### src/rtl/if_prefetch_stage.sv
// Instruction fetch stage with a DEPTH-entry prefetch queue in front of a
// one-cycle-latency synchronous instruction memory; supports branch redirect.
module if_prefetch_stage #(
  parameter int                ADDR_W   = 32,
  parameter int                DATA_W   = 32,
  parameter int                DEPTH    = 4,
  parameter logic [ADDR_W-1:0] RESET_PC = '0
) (
  input  logic                       clk,
  input  logic                       rst,
  input  logic                       freeze,
  input  logic                       Branch_taken,
  input  logic [ADDR_W-1:0]          BranchAddr,
  output logic                       imem_en,
  output logic [ADDR_W-1:0]          imem_addr,
  input  logic [DATA_W-1:0]          imem_rdata,
  output logic                       out_valid,
  output logic [DATA_W-1:0]          out_instr,
  output logic [ADDR_W-1:0]          out_pc,
  output logic [$clog2(DEPTH):0]     occupancy
);

  localparam int PTR_W = $clog2(DEPTH);
  localparam int CNT_W = PTR_W + 1;
  localparam logic [CNT_W:0]   DEPTH_CREDIT = (CNT_W + 1)'(DEPTH);
  localparam logic [CNT_W-1:0] DEPTH_CNT    = CNT_W'(DEPTH);

  logic [ADDR_W-1:0] r_fetchPc;
  logic [ADDR_W-1:0] r_inflightAddr;
  logic              r_inflight;
  logic [PTR_W-1:0]  r_head;
  logic [PTR_W-1:0]  r_tail;
  logic [CNT_W-1:0]  r_count;
  logic [DATA_W-1:0] r_instrQ [DEPTH];
  logic [ADDR_W-1:0] r_pcQ    [DEPTH];

  logic [CNT_W:0]    w_credit;
  logic              w_issue;
  logic              w_push;
  logic              w_pop;

  // Credit counts queued entries plus the outstanding request, so a response
  // always finds a free slot; a pop in the same cycle is deliberately ignored.
  assign w_credit  = {1'b0, r_count} + {{CNT_W{1'b0}}, r_inflight};
  assign w_issue   = !rst && !Branch_taken && (w_credit < DEPTH_CREDIT);
  assign w_push    = r_inflight && !rst && !Branch_taken;
  assign w_pop     = out_valid && !freeze;

  assign imem_en   = w_issue;
  assign imem_addr = r_fetchPc;
  assign out_valid = (r_count != '0) && !rst;
  assign occupancy = rst ? '0 : r_count;
  assign out_instr = r_instrQ[r_head];
  assign out_pc    = r_pcQ[r_head];

  always_ff @(posedge clk) begin
    if (rst) begin
      r_fetchPc      <= RESET_PC;
      r_inflight     <= 1'b0;
      r_inflightAddr <= '0;
      r_head         <= '0;
      r_tail         <= '0;
      r_count        <= '0;
    end else if (Branch_taken) begin
      r_fetchPc  <= {BranchAddr[ADDR_W-1:2], 2'b00};
      r_inflight <= 1'b0;
      r_head     <= '0;
      r_tail     <= '0;
      r_count    <= '0;
    end else begin
      r_inflight <= w_issue;
      if (w_issue) begin
        r_fetchPc      <= r_fetchPc + ADDR_W'(4);
        r_inflightAddr <= r_fetchPc;
      end
      if (w_push) r_tail <= r_tail + PTR_W'(1);
      if (w_pop)  r_head <= r_head + PTR_W'(1);
      case ({w_push, w_pop})
        2'b10:   r_count <= r_count + CNT_W'(1);
        2'b01:   r_count <= r_count - CNT_W'(1);
        default: r_count <= r_count;
      endcase
    end
  end

  // Queue storage carries no reset; validity is tracked by r_count alone.
  always_ff @(posedge clk) begin
    if (w_push) begin
      r_instrQ[r_tail] <= imem_rdata;
      r_pcQ[r_tail]    <= r_inflightAddr + ADDR_W'(4);
    end
  end

  assert property (@(posedge clk) disable iff (rst)
    !(w_push && !w_pop && (r_count == DEPTH_CNT)));

endmodule

### config.mk
export PLATFORM = asap7
export DESIGN_NAME = if_prefetch_stage
export DESIGN_NICKNAME = d
export VERILOG_FILES = /design/src/rtl/if_prefetch_stage.sv
export SDC_FILE = /design/constraint.sdc
export NUM_CORES = 1
export LEC_CHECK = 0
export CAP_MARGIN = 20
export CORE_AREA = 1 1 22.7 28.2
export CORNER = BC
export CTS_CLUSTER_DIAMETER = 20
export DETAILED_ROUTE_END_ITERATION = 10
export DIE_AREA = 0 0 23.7 29.2
export DONT_BUFFER_PORTS = 1
export PLACE_DENSITY_LB_ADDON = 0.25
export SYNTH_ARGS = -nofsm -noshare
export SYNTH_HDL_FRONTEND = slang
export SYNTH_SLANG_ARGS = --single-unit
### constraint.sdc
# times in ps, capacitances in fF
create_clock -name clk -period 236 [get_ports clk]
set_input_delay 47.2 -clock clk [delete_from_list [all_inputs] [get_ports clk]]
set_output_delay 47.2 -clock clk [all_outputs]
set_load 10 [all_outputs]
Yosys cells after proc, flatten, opt, wreduce, memory -nomap -nowiden
Memory sizes are Yosys's and may differ from the RTL's. A register that Yosys moved wholly into a read port is not among the register bits.
Cells that the tools add are included.
{"block": "word_totals", "reg_bits": 72, "mem_bits_rw": 256, "in_bits": 68, "out_inout_bits": 101, "wordCells": 44, "n_memories": 2}
{"name": "r_instrQ", "depth": 4, "word_bits": 32, "read_ports": 1, "rd_clocked_by_memory_dff": 1, "write_ports": 1, "line": "34", "source": "logic [DATA_W-1:0] r_instrQ [DEPTH];"}
{"name": "r_pcQ", "depth": 4, "word_bits": 32, "read_ports": 1, "rd_clocked_by_memory_dff": 1, "write_ports": 1, "line": "35", "source": "logic [ADDR_W-1:0] r_pcQ [DEPTH];"}
{"block": "classes", "addsub": 7, "order_cmp": 1, "n_eq_ne": 2, "n_mux": 10, "bitwise": 1, "reduce_logical": 14}
{"cell": "$add A32 B3 Y32 const B", "n": 2}
{"cell": "$mux W32", "n": 2}
{"cell": "$mux W2", "n": 4}
{"cell": "$logic_and A1 B1 Y1", "n": 6}
{"cell": "$pmux W3 S2", "n": 1}
{"cell": "$add A2 B1 Y2 const B", "n": 2}
{"cell": "$add A3 B1 Y4", "n": 1}
{"cell": "$lt A4 B3 Y1 const B", "n": 1}
{"cell": "$reduce_bool A2 Y1", "n": 2}
{"cell": "$add A3 B1 Y3 const B", "n": 1}
{"cell": "$logic_not A1 Y1", "n": 3}
{"cell": "$mux W3", "n": 1}
{"cell": "$reduce_bool A3 Y1", "n": 1}
{"cell": "$sub A3 B1 Y3 const B", "n": 1}
{"cell": "$eq A2 B1 Y1 const B", "n": 1}
{"cell": "$eq A2 B2 Y1 const B", "n": 1}
{"cell": "$mux W1", "n": 2}
{"cell": "$reduce_and A2 Y1", "n": 1}
{"cell": "$reduce_or A2 Y1", "n": 1}
{"cell": "$not A1 Y1", "n": 1}

Logic depth before layout (Yosys ltp)
Gate-level depths: netlist of the first run.
{"block": "depth", "word_depth": 5, "ltp_mapped": 9, "ltp_nobuf": 6}

Worst setup path before layout of the first run
No wires, ideal clock.
{"block": "synth_path", "path_type": "input to output", "startpoint": "input rst", "endpoint": "output imem_en", "arrival_ps": 203.1, "required_time_ps": 188.8, "slack_ps": -14.3, "stages": 6, "n_path_buf": 3, "path_cell_list": "BUFx2 OR2x2 OR3x1 INVx1 BUFx2 BUFx2"}
{"block": "synth_between", "elab_chain_len": 3}
{"item": "from (decl)", "line": "10", "source": "input logic rst,"}
{"item": "$logic_not A1 Y1", "line": "45", "source": "assign w_issue = !rst && !Branch_taken && (w_credit < DEPTH_CREDIT);"}
{"item": "$logic_and A1 B1 Y1 (2 in series)", "line": "45"}
{"item": "to (decl)", "line": "14", "source": "output logic imem_en,"}
Every way passes these cells.

==> impl_metrics.py, run 1 <==
metrics = {
    "status": {
        "status": "complete, but fails checks",
        "violations": "setup timing",
    },
    "cts": {
        "ctsLongestPathBuffers": 3,
        "insertion_delay_ps": 68,
        "path_clk_slew_ps": 14,
        "htreeDepth": 1,
        "clock-sinks": 318,
        "cts_made_buffers": 18,
        "cts_tree": "built",
        "root_buffer": "BUFx8",
    },
    "route": {
        "drt_first_pass_iters": 5,
        "drt_iter0_drc": 327,
        "wl_um": 5120,
        "vias": 16100,
        "wl_per_cell_um": 2.29,
        "drc_errors": 0,
        "vias_per_cell": 7.20,
        "ant_nets": 0,
    },
    "logic_synthesis": {
        "synth_top_cell_by_area": "DFFHQNx1",
        "synthesis.area_sq_um": 225,
        "synthFlopType": "DFFHQNx1",
        "syn_avg_cell_area_sq_um": 0.125,
        "yosysWarnings": 1,
        "netlist_top_cells_count": "344 x AO21x1, 318 x DFFHQNx1, 203 x NOR2x1",
        "ys_types": 34,
        "ys_ff_latch": 318,
        "ys_async_sr_fraction": 0,
        "yosysTopAreaCellShare": 0.411,
        "synth.most_common_cell": "AO21x1",
        "yosysSeqAreaShare": 0.411,
        "syn_inst": 1796,
        "synth.area.top_cells": "DFFHQNx1 41%, AO21x1 13%, NOR2x1 7.9%",
    },
    "cells_and_area": {
        "diodes": 0,
        "fin_nets": 2090,
        "drive_gt1_frac": 0.365,
        "final_util": 0.456,
        "stdcell_count": 2233,
        "fill_cells": 2841,
        "syn2layout_area_growth_pct": 18.4,
    },
    "power": {
        "p_clk_frac": 0.295,
        "seqPwrFrac": 0.461,
        "comb_power_share": 0.244,
        "power_switching_w": 0.00153,
        "swShare": 0.289,
        "p_int_w": 0.00376,
        "p_per_area_nw_per_um2": 19800,
        "ir_drop_uv": 13200,
        "leakagePower_nw": 195,
    },
    "global_routing": {
        "first_global_vias": 14900,
        "m3_usage": 0.177,
        "grtUsagem4": 0.0219,
        "busiest_layer": "M2",
        "grt_overflow_total": 0,
        "grt_usage": 0.0857,
        "grtUsagem2": 0.203,
        "grt_pass1_wl_um": 7800,
        "grt_start_max_net_pins": 63,
    },
    "placed_design": {
        "dpl.cell_count": 2016,
        "dp_slack_ps": 3.96,
        "gp_congestion": 0.539,
        "dp_hpwl_um": 3180,
        "numPortBuffers": 0,
    },
    "timing": {
        "drv_slew": 0,
        "rsz0062_at_grt": "yes",
        "hold_viol": 0,
        "max_slew_margin": 0.720,
        "skew_ps": 7.09,
        "layout_min_cycle_time_ps": 293,
        "setup_tns_ps": -3300,
        "tightest_slew_ps": 89.5,
        "setup_violations": 62,
        "period_share": 1.24,
        "finalWorstSetupSlack_ps": -57.3,
        "max_freq_mhz": 3410,
    },
    "floorplanning": {
        "ios": 169,
        "die_h_um": 29.2,
        "start_util": 0.386,
        "fp.coreArea_sq_um": 585,
        "die_x_um": 23.7,
        "die-area_sq_um": 692,
        "rows": 100,
    },
    "worst_setup_path": {
        "cp_max_fo": 9,
        "r2r_start": "r_inflight$_SDFF_PP0_",
        "crit_arrival_ps": 246,
        "required_ps": 189,
        "worst_setup_path_end_kind": "output pin",
        "crit_type": "reg -> out",
        "start_kind": "flop",
    },
    "hold_path": {
        "hold_class": "in -> reg",
        "hp-start": "freeze",
    },
    "run": {
        "maxCapViolations": 0,
    },
}
-- repair_timing --
| item | CTS | global route |
|---|---|---|
| gates resized for setup | 31 | 30 |
| endpoints found under the setup margin | 63 | 69 |
| cloned | 9 | 8 |
| hold buffers | 148 | 3 |
| endpoints found under the hold margin | 169 | 3 |
| setup buffers | 13 | 6 |
| pin swaps | 7 | 2 |
-- sequential cells by signal, summed over array words and instances, names as in the netlist, named ones only --
name and count:
r_instrQ 128, r_pcQ 120, imem_addr 30, r_inflightAddr 30, r_count 3, r_head 2, r_tail 2, r_inflight 1
-- stage by stage --
step	hold WS, ps	cell area, sq um	total power, W
finish	3.08	267	0.00529
CTS	0.135	264	0.00531
global placement	35.5	241	0.00371
global route	0.739	267	0.00541
floorplan	34.4	226	0.00343
detailed placement	35.7	241	0.00372
-- worst max-delay path, stage by stage, from the launching register on --
cell      delay [ps]
DFFHQNx3          52
BUFx3             18
BUFx12f           14
BUFx12f           17
NAND2x1            5
OA211x2           25
AO21x2            21
BUFx6f            18
-- final cells by class --
class / instances / area (sq um) / share of cell area
tie: 4 / 0.175 / 0.000656
clock inverter: 4 / 0.612 / 0.00229
timing repair buffer: 344 / 37.9 / 0.142
multi-input combinational: 1142 / 114 / 0.428
sequential: 318 / 92.8 / 0.348
tap: 200 / 5.83 / 0.0219
clock buffer: 27 / 6.90 / 0.0258
inverter: 194 / 8.53 / 0.0320
-- per-layer routing --
metal / up-vias / routed length [um]
M1: 6417 / -
M2: 8860 / 2130
M3: 718 / 2460
M4: 84 / 437
M5: 0 / 101
M6: 0 / 0
M7: - / 0
-- cell usage in the layout (no fill, tap or decap), drive strengths merged, types with 7 or more instances in the layout --
master  Yosys  routed
AO32       19      19
AND2      139     139
OAI21      14      14
XOR2        7       7
DFFHQN    318     318
OR3        38      38
NAND2      93      93
OR4        17      17
AOI21      10      10
OR5        13      13
AND3       15      15
OA21       48      48
AO22       10      10
NOR2      203     203
AO21      344     344
INV       194     197
BUF       141     371
XNOR2      13      13
OA211      89      89
OR2        14      14
AO31       32      32
-- cell families after synthesis --
logic type | Yosys count | synth area share
flip-flops | 318 | 0.411
buffers and inverters | 335 | 0.0846
other | 1 | 0.000194
AO/OA/AOI/OAI | 584 | 0.276
XOR/XNOR | 20 | 0.0142
AND/OR/NAND/NOR | 538 | 0.213
-- power groups by stage --
stage               clock [W]  combinational [W]  sequential (W)
global placement            0            0.00120         0.00251
detailed placement          0            0.00121         0.00251
global route          0.00163            0.00134         0.00245
CTS                   0.00158            0.00129         0.00244
floorplan                   0           0.000924         0.00250
finish                0.00156            0.00129         0.00244
-- worst paths after layout --
kind                                                  end  slack [ps]  cells after the start
worst max register to register  r_instrQ[1][18]$_DFFE_PP_        0.01                      7
worst min register to register     r_pcQ[3][22]$_DFFE_PP_          36                      1
worst min-delay path                                 flop           3                      3
worst max-delay path                           out_pc[17]         -57                      7
Power figures use the tool's default switching activity.
==> run 2, diff against run 1 <==
--- a/constraint.sdc
+++ b/constraint.sdc
@@ -4,2 +4,2 @@
 set_output_delay 47.2 -clock clk [all_outputs]
-set_load 10 [all_outputs]
+set_load 2 [all_outputs]
==> run 2 against run 1 <==
  * The flow still finishes with violations (setup timing)
  * Global-route usage fell by 0.13 points
  * Sequential power barely moved
  * Combinational power fell by 36%
  * Cell area fell by 4.5%
  * Sequential cell count did not move
  * Die area did not move
  * Count of clock-buffer cells in the layout fell by 1
  * First-iteration DRC count rose by 9.5%
  * Non-clock buffer count fell by 87
  * Worst setup slack improved by 6.3 ps
  * Largest cell class unchanged
==> impl_metrics.py, run 2 (same netlist as run 1, synthesis figures left out) <==
metrics = {
    "worst_setup_path": {
        "r2r_start": "imem_addr[13]$_SDFFE_PP0P_",
        "regToRegSetupSlack_ps": 10,
        "crit_arrival_ps": 240,
        "cp-endpoint": "out_instr[26]",
        "cp_max_fo": 26,
        "crit_type": "reg -> out",
        "worst_setup_path_end_kind": "output pin",
        "start_kind": "flop",
        "required_ps": 189,
        "rr_worst_depth": 7,
        "r2r-end": "imem_addr[22]$_SDFFE_PP0P_",
    },
    "timing": {
        "period_share": 1.22,
        "max_slew_margin": 0.725,
        "tightest_slew_ps": 88.1,
        "finalWorstSetupSlack_ps": -51.0,
        "layout_min_cycle_time_ps": 287,
        "drv_slew": 0,
        "hold_viol": 0,
        "rsz0062_at_grt": "yes",
        "setup_violations": 62,
        "skew_ps": 7.72,
        "hold_slack_ps": 3.42,
        "max_freq_mhz": 3480,
    },
    "floorplanning": {
        "start_util": 0.386,
        "ios": 169,
        "fp.coreArea_sq_um": 585,
        "die-area_sq_um": 692,
        "die_x_um": 23.7,
        "die_h_um": 29.2,
        "rows": 100,
    },
    "cells_and_area": {
        "drive_gt1_frac": 0.354,
        "top_regs": "r_instrQ: 128 flops, r_pcQ: 120 flops",
        "syn2layout_area_growth_pct": 13.0,
        "diodes": 0,
        "fin_nets": 2003,
        "most-common-layout-cells": "316 x DFFHQNx1, 306 x AO21x1, 203 x NOR2x1",
        "final_common_cell": "DFFHQNx1",
        "regMostFlops": "r_instrQ",
        "final_util": 0.436,
        "largest_reg_flops": 128,
    },
    "global_routing": {
        "grt_usage": 0.0844,
        "first_global_vias": 14600,
        "grt_start_max_net_pins": 63,
        "grt_pass1_wl_um": 7670,
        "grt_overflow_total": 0,
    },
    "route": {
        "ant_nets": 0,
        "drt_iter0_drc": 358,
        "wl_um": 5030,
        "drc_errors": 0,
        "drt_first_pass_iters": 4,
        "vias_per_cell": 7.34,
        "vias": 15800,
        "wl_per_cell_um": 2.34,
    },
    "power": {
        "ir_drop_uv": 11700,
        "leakagePower_nw": 177,
        "p_per_area_nw_per_um2": 19500,
    },
    "cts": {
        "cts_tree": "built",
        "cts_made_buffers": 18,
        "insertion_delay_ps": 69,
        "ctsLongestPathBuffers": 3,
        "htreeDepth": 1,
        "path_clk_slew_ps": 16,
        "root_buffer": "BUFx8",
        "clock-sinks": 318,
    },
    "placed_design": {
        "dp_slack_ps": 5.21,
        "dp_hpwl_um": 3250,
        "numPortBuffers": 0,
        "gp_congestion": 0.539,
    },
    "hold_path": {
        "hold_depth": 2,
        "hold_class": "in -> reg",
    },
    "run": {
        "maxCapViolations": 0,
    },
    "status": {
        "status": "complete, but fails checks",
        "violations": "setup timing",
    },
}
==> run 2: changes by cell type in the layout (fill, tap and decap cells not counted), sizes merged <==
cell,change
BUF,-88
CKINVDC,+1
INV,+1
==> run 2: layer usage <==
layer | wire [um] | up-vias | global-route usage
M4 | 465 | 74 | 0.0226
M2 | 2010 | 8707 | 0.198
M7 | 0 | - | 0
M3 | 2460 | 725 | 0.177
M1 | - | 6244 | -
M6 | 0 | 0 | 0
M5 | 86 | 0 | 0.0122
==> run 2: power breakdown <==
part	leakage [nW]	total (W)	internal [W]	switching [W]
registers	47.9	0.00244	0.00232	0.000117
logic	121	0.000828	0.000455	0.000373
clock network	8.17	0.00171	0.000943	0.000764
total	177	0.00497	0.00372	0.00125
==> run 2: worst max-delay path, stage by stage, from the launching register on <==
cell,delay (ps)
DFFHQNx3,57
BUFx12f,20
BUFx16f,22
OA211x2,32
AO21x1,20
==> run 2: per-stage QoR <==
step                area (sq um)  total power, W  instances  setup TNS (ps)
finish                       255         0.00497       2147           -2468
global route                 255         0.00510       2147           -2857
CTS                          254         0.00500       2138           -2457
detailed placement           230         0.00324       1947               0
global placement             230         0.00323       1947               0
floorplan                    226         0.00316       1799           -40.5
==> run 2: layout make-up <==
class	count	area, sq um
Multi-Input combinational cell	1142	115
Sequential cell	318	92.8
Tie cell	4	0.175
Tap cell	200	5.83
Fill cell	2834	330
Timing Repair Buffer	257	24.0
Clock inverter	6	1.04
Inverter	194	8.54
Clock buffer	26	7.67
==> run 2: worst min-delay path by stage <==
stage                            from                          to  slack, ps
2_1_floorplan  r_pcQ[3][22]$_DFFE_PP_      r_pcQ[3][22]$_DFFE_PP_         34
3_3_place_gp   r_pcQ[0][22]$_DFFE_PP_      r_pcQ[0][22]$_DFFE_PP_         36
3_5_place_dp   r_pcQ[0][22]$_DFFE_PP_      r_pcQ[0][22]$_DFFE_PP_         35
4_1_cts                BranchAddr[15]  imem_addr[15]$_SDFFE_PP0P_        0.4
5_1_grt                BranchAddr[28]  imem_addr[28]$_SDFFE_PP0P_       0.01
6_report                 Branch_taken  imem_addr[29]$_SDFFE_PP0P_          3
==> run 2: timing repair <==
action | in CTS | in global routing
setup buffers | 4 | 3
pin swaps | 3 | 5
cloned | 5 | 4
hold buffers | 150 | 2
endpoints found under the hold margin | 173 | 3
gates resized for setup | 77 | 13
setup endpoints to repair | 63 | 74
==> run 3, diff against run 2 <==
clock period = 360 ps   (was 236 ps; I/O delays follow)
==> run 3 against run 2 <==
  * The flow now finishes without violations
  * Critical endpoint is now out_instr[8]
  * Sequential share of layout area grew 3.3 points
  * Cell count shrank 10%
  * Hold slack lost 0.23 ps
==> impl_metrics.py, run 3 (same netlist as run 1, synthesis figures left out) <==
metrics = {
    "cts": {
        "clock-sinks": 318,
        "insertion_delay_ps": 68,
        "cts_tree": "built",
        "htreeDepth": 1,
        "ctsLongestPathBuffers": 3,
        "post-cts-setup-buffers": 0,
        "root_buffer": "BUFx8",
        "cts_made_buffers": 18,
        "path_clk_slew_ps": 19,
    },
    "cells_and_area": {
        "regMostFlops": "r_instrQ",
        "drive_gt1_frac": 0.248,
        "top_regs": "r_instrQ: 128 flops, r_pcQ: 120 flops",
        "fin_nets": 1787,
        "syn2layout_area_growth_pct": 3.73,
        "most-common-layout-cells": "344 x AO21x1, 316 x DFFHQNx1, 203 x NOR2x1",
        "fill_cells": 2775,
        "diodes": 0,
        "largest_reg_flops": 128,
        "final_common_cell": "AO21x1",
        "final_util": 0.400,
        "stdcell_count": 1931,
    },
    "timing": {
        "max_freq_mhz": 2870,
        "drv_slew": 0,
        "hold_viol": 0,
        "setup_tns_ps": 0,
        "tightest_slew_ps": 156,
        "skew_ps": 7.20,
        "rsz0062_at_grt": "no",
        "layout_min_cycle_time_ps": 349,
        "period_share": 0.968,
        "max_slew_margin": 0.512,
        "setup_violations": 0,
    },
    "placed_design": {
        "gp_congestion": 0.543,
        "numPortBuffers": 0,
        "dp_hpwl_um": 3200,
        "dpl.cell_count": 1895,
    },
    "global_routing": {
        "grt_start_max_net_pins": 63,
        "grt_pass1_wl_um": 7220,
        "first_global_vias": 13300,
        "grt_usage": 0.0801,
        "grt_overflow_total": 0,
    },
    "floorplanning": {
        "rows": 100,
        "die-area_sq_um": 692,
        "die_h_um": 29.2,
        "die_x_um": 23.7,
        "start_util": 0.386,
        "fp.coreArea_sq_um": 585,
        "ios": 169,
    },
    "hold_path": {
        "hold_class": "in -> reg",
        "hp-start": "imem_rdata[21]",
    },
    "power": {
        "swShare": 0.253,
        "ir_drop_uv": 9050,
        "p_clk_frac": 0.340,
        "comb_power_share": 0.146,
        "power_switching_w": 0.000790,
        "p_per_area_nw_per_um2": 13400,
        "p_int_w": 0.00234,
        "seqPwrFrac": 0.514,
        "leakagePower_nw": 153,
    },
    "worst_setup_path": {
        "worst_setup_path_end_kind": "output pin",
        "start_kind": "flop",
        "required_ps": 288,
        "r2r_start": "imem_addr[2]$_SDFFE_PP0P_",
        "crit_type": "reg -> out",
        "cp_max_fo": 52,
        "regToRegSetupSlack_ps": 83,
        "crit_arrival_ps": 277,
    },
    "route": {
        "wl_per_cell_um": 2.47,
        "drc_errors": 0,
        "wl_um": 4770,
        "drt_first_pass_iters": 4,
        "drt_iter0_drc": 270,
        "vias": 14600,
        "vias_per_cell": 7.57,
        "ant_nets": 0,
    },
    "status": {
        "status": "completed",
    },
    "run": {
        "maxCapViolations": 0,
    },
}
## run 3: timing repair
action	4_1_cts	5_1_grt
endpoints found under the setup margin	0	0
hold buffers	2	2
gates resized for setup	0	0
endpoints found under the hold margin	2	2
## run 3: layer usage
layer / share of wire / vias up / routed length [um] / GRT usage
M2: 0.41 / 8022 / 1960 / 0.191
M6: 0 / 0 / 0 / 0
M7: 0 / - / 0 / 0
M1: - / 5813 / - / -
M3: 0.47 / 689 / 2230 / 0.159
M4: 0.10 / 87 / 498 / 0.0297
M5: 0.018 / 0 / 87 / 0.0120
## run 3: path summary, 6_finish.rpt
path	depth (start not counted)	endpoint
hold / removal	1	r_instrQ[2][21]$_DFFE_PP_
setup / recovery	3	out_instr[8]
setup reg to reg	5	imem_addr[16]$_SDFFE_PP0P_
hold reg to reg	1	r_pcQ[3][22]$_DFFE_PP_
## run 3: metrics by stage
stage                     hold slack [ps]  power [W]  setup WS [ps]  instance area [sq um]
after floorplan                      34.4    0.00207           70.7                    226
after global placement               35.6    0.00211           77.8                    226
after detailed placement             36.0    0.00211           80.8                    226
after CTS                           0.214    0.00315           18.1                    234
after global routing                 1.03    0.00320           9.39                    234
final                                3.19    0.00313           11.5                    234
## run 3: power groups by stage
| stage | clock network, W | registers (W) | logic, W |
|---|---|---|---|
| after global routing | 0.00111 | 0.00161 | 0.000480 |
| after detailed placement | 0 | 0.00165 | 0.000457 |
| final | 0.00106 | 0.00161 | 0.000456 |
| after CTS | 0.00108 | 0.00161 | 0.000460 |
| after floorplan | 0 | 0.00164 | 0.000429 |
| after global placement | 0 | 0.00165 | 0.000453 |
## run 3: area by class of cell
cell class	count	area [sq um]	share of cell area
clock buffer	27	7.22	0.0309
tie	4	0.175	0.000748
inverter	194	8.50	0.0364
timing repair buffer	41	4.81	0.0206
sequential	318	92.8	0.397
clock inverter	5	0.685	0.00293
multi-input combinational	1142	114	0.487
tap	200	5.83	0.0249
## run 3: critical path: stages (launching register included)
cell and delay (ps):
DFFHQNx3 78, BUFx24 40, OA211x2 40, AO21x1 22
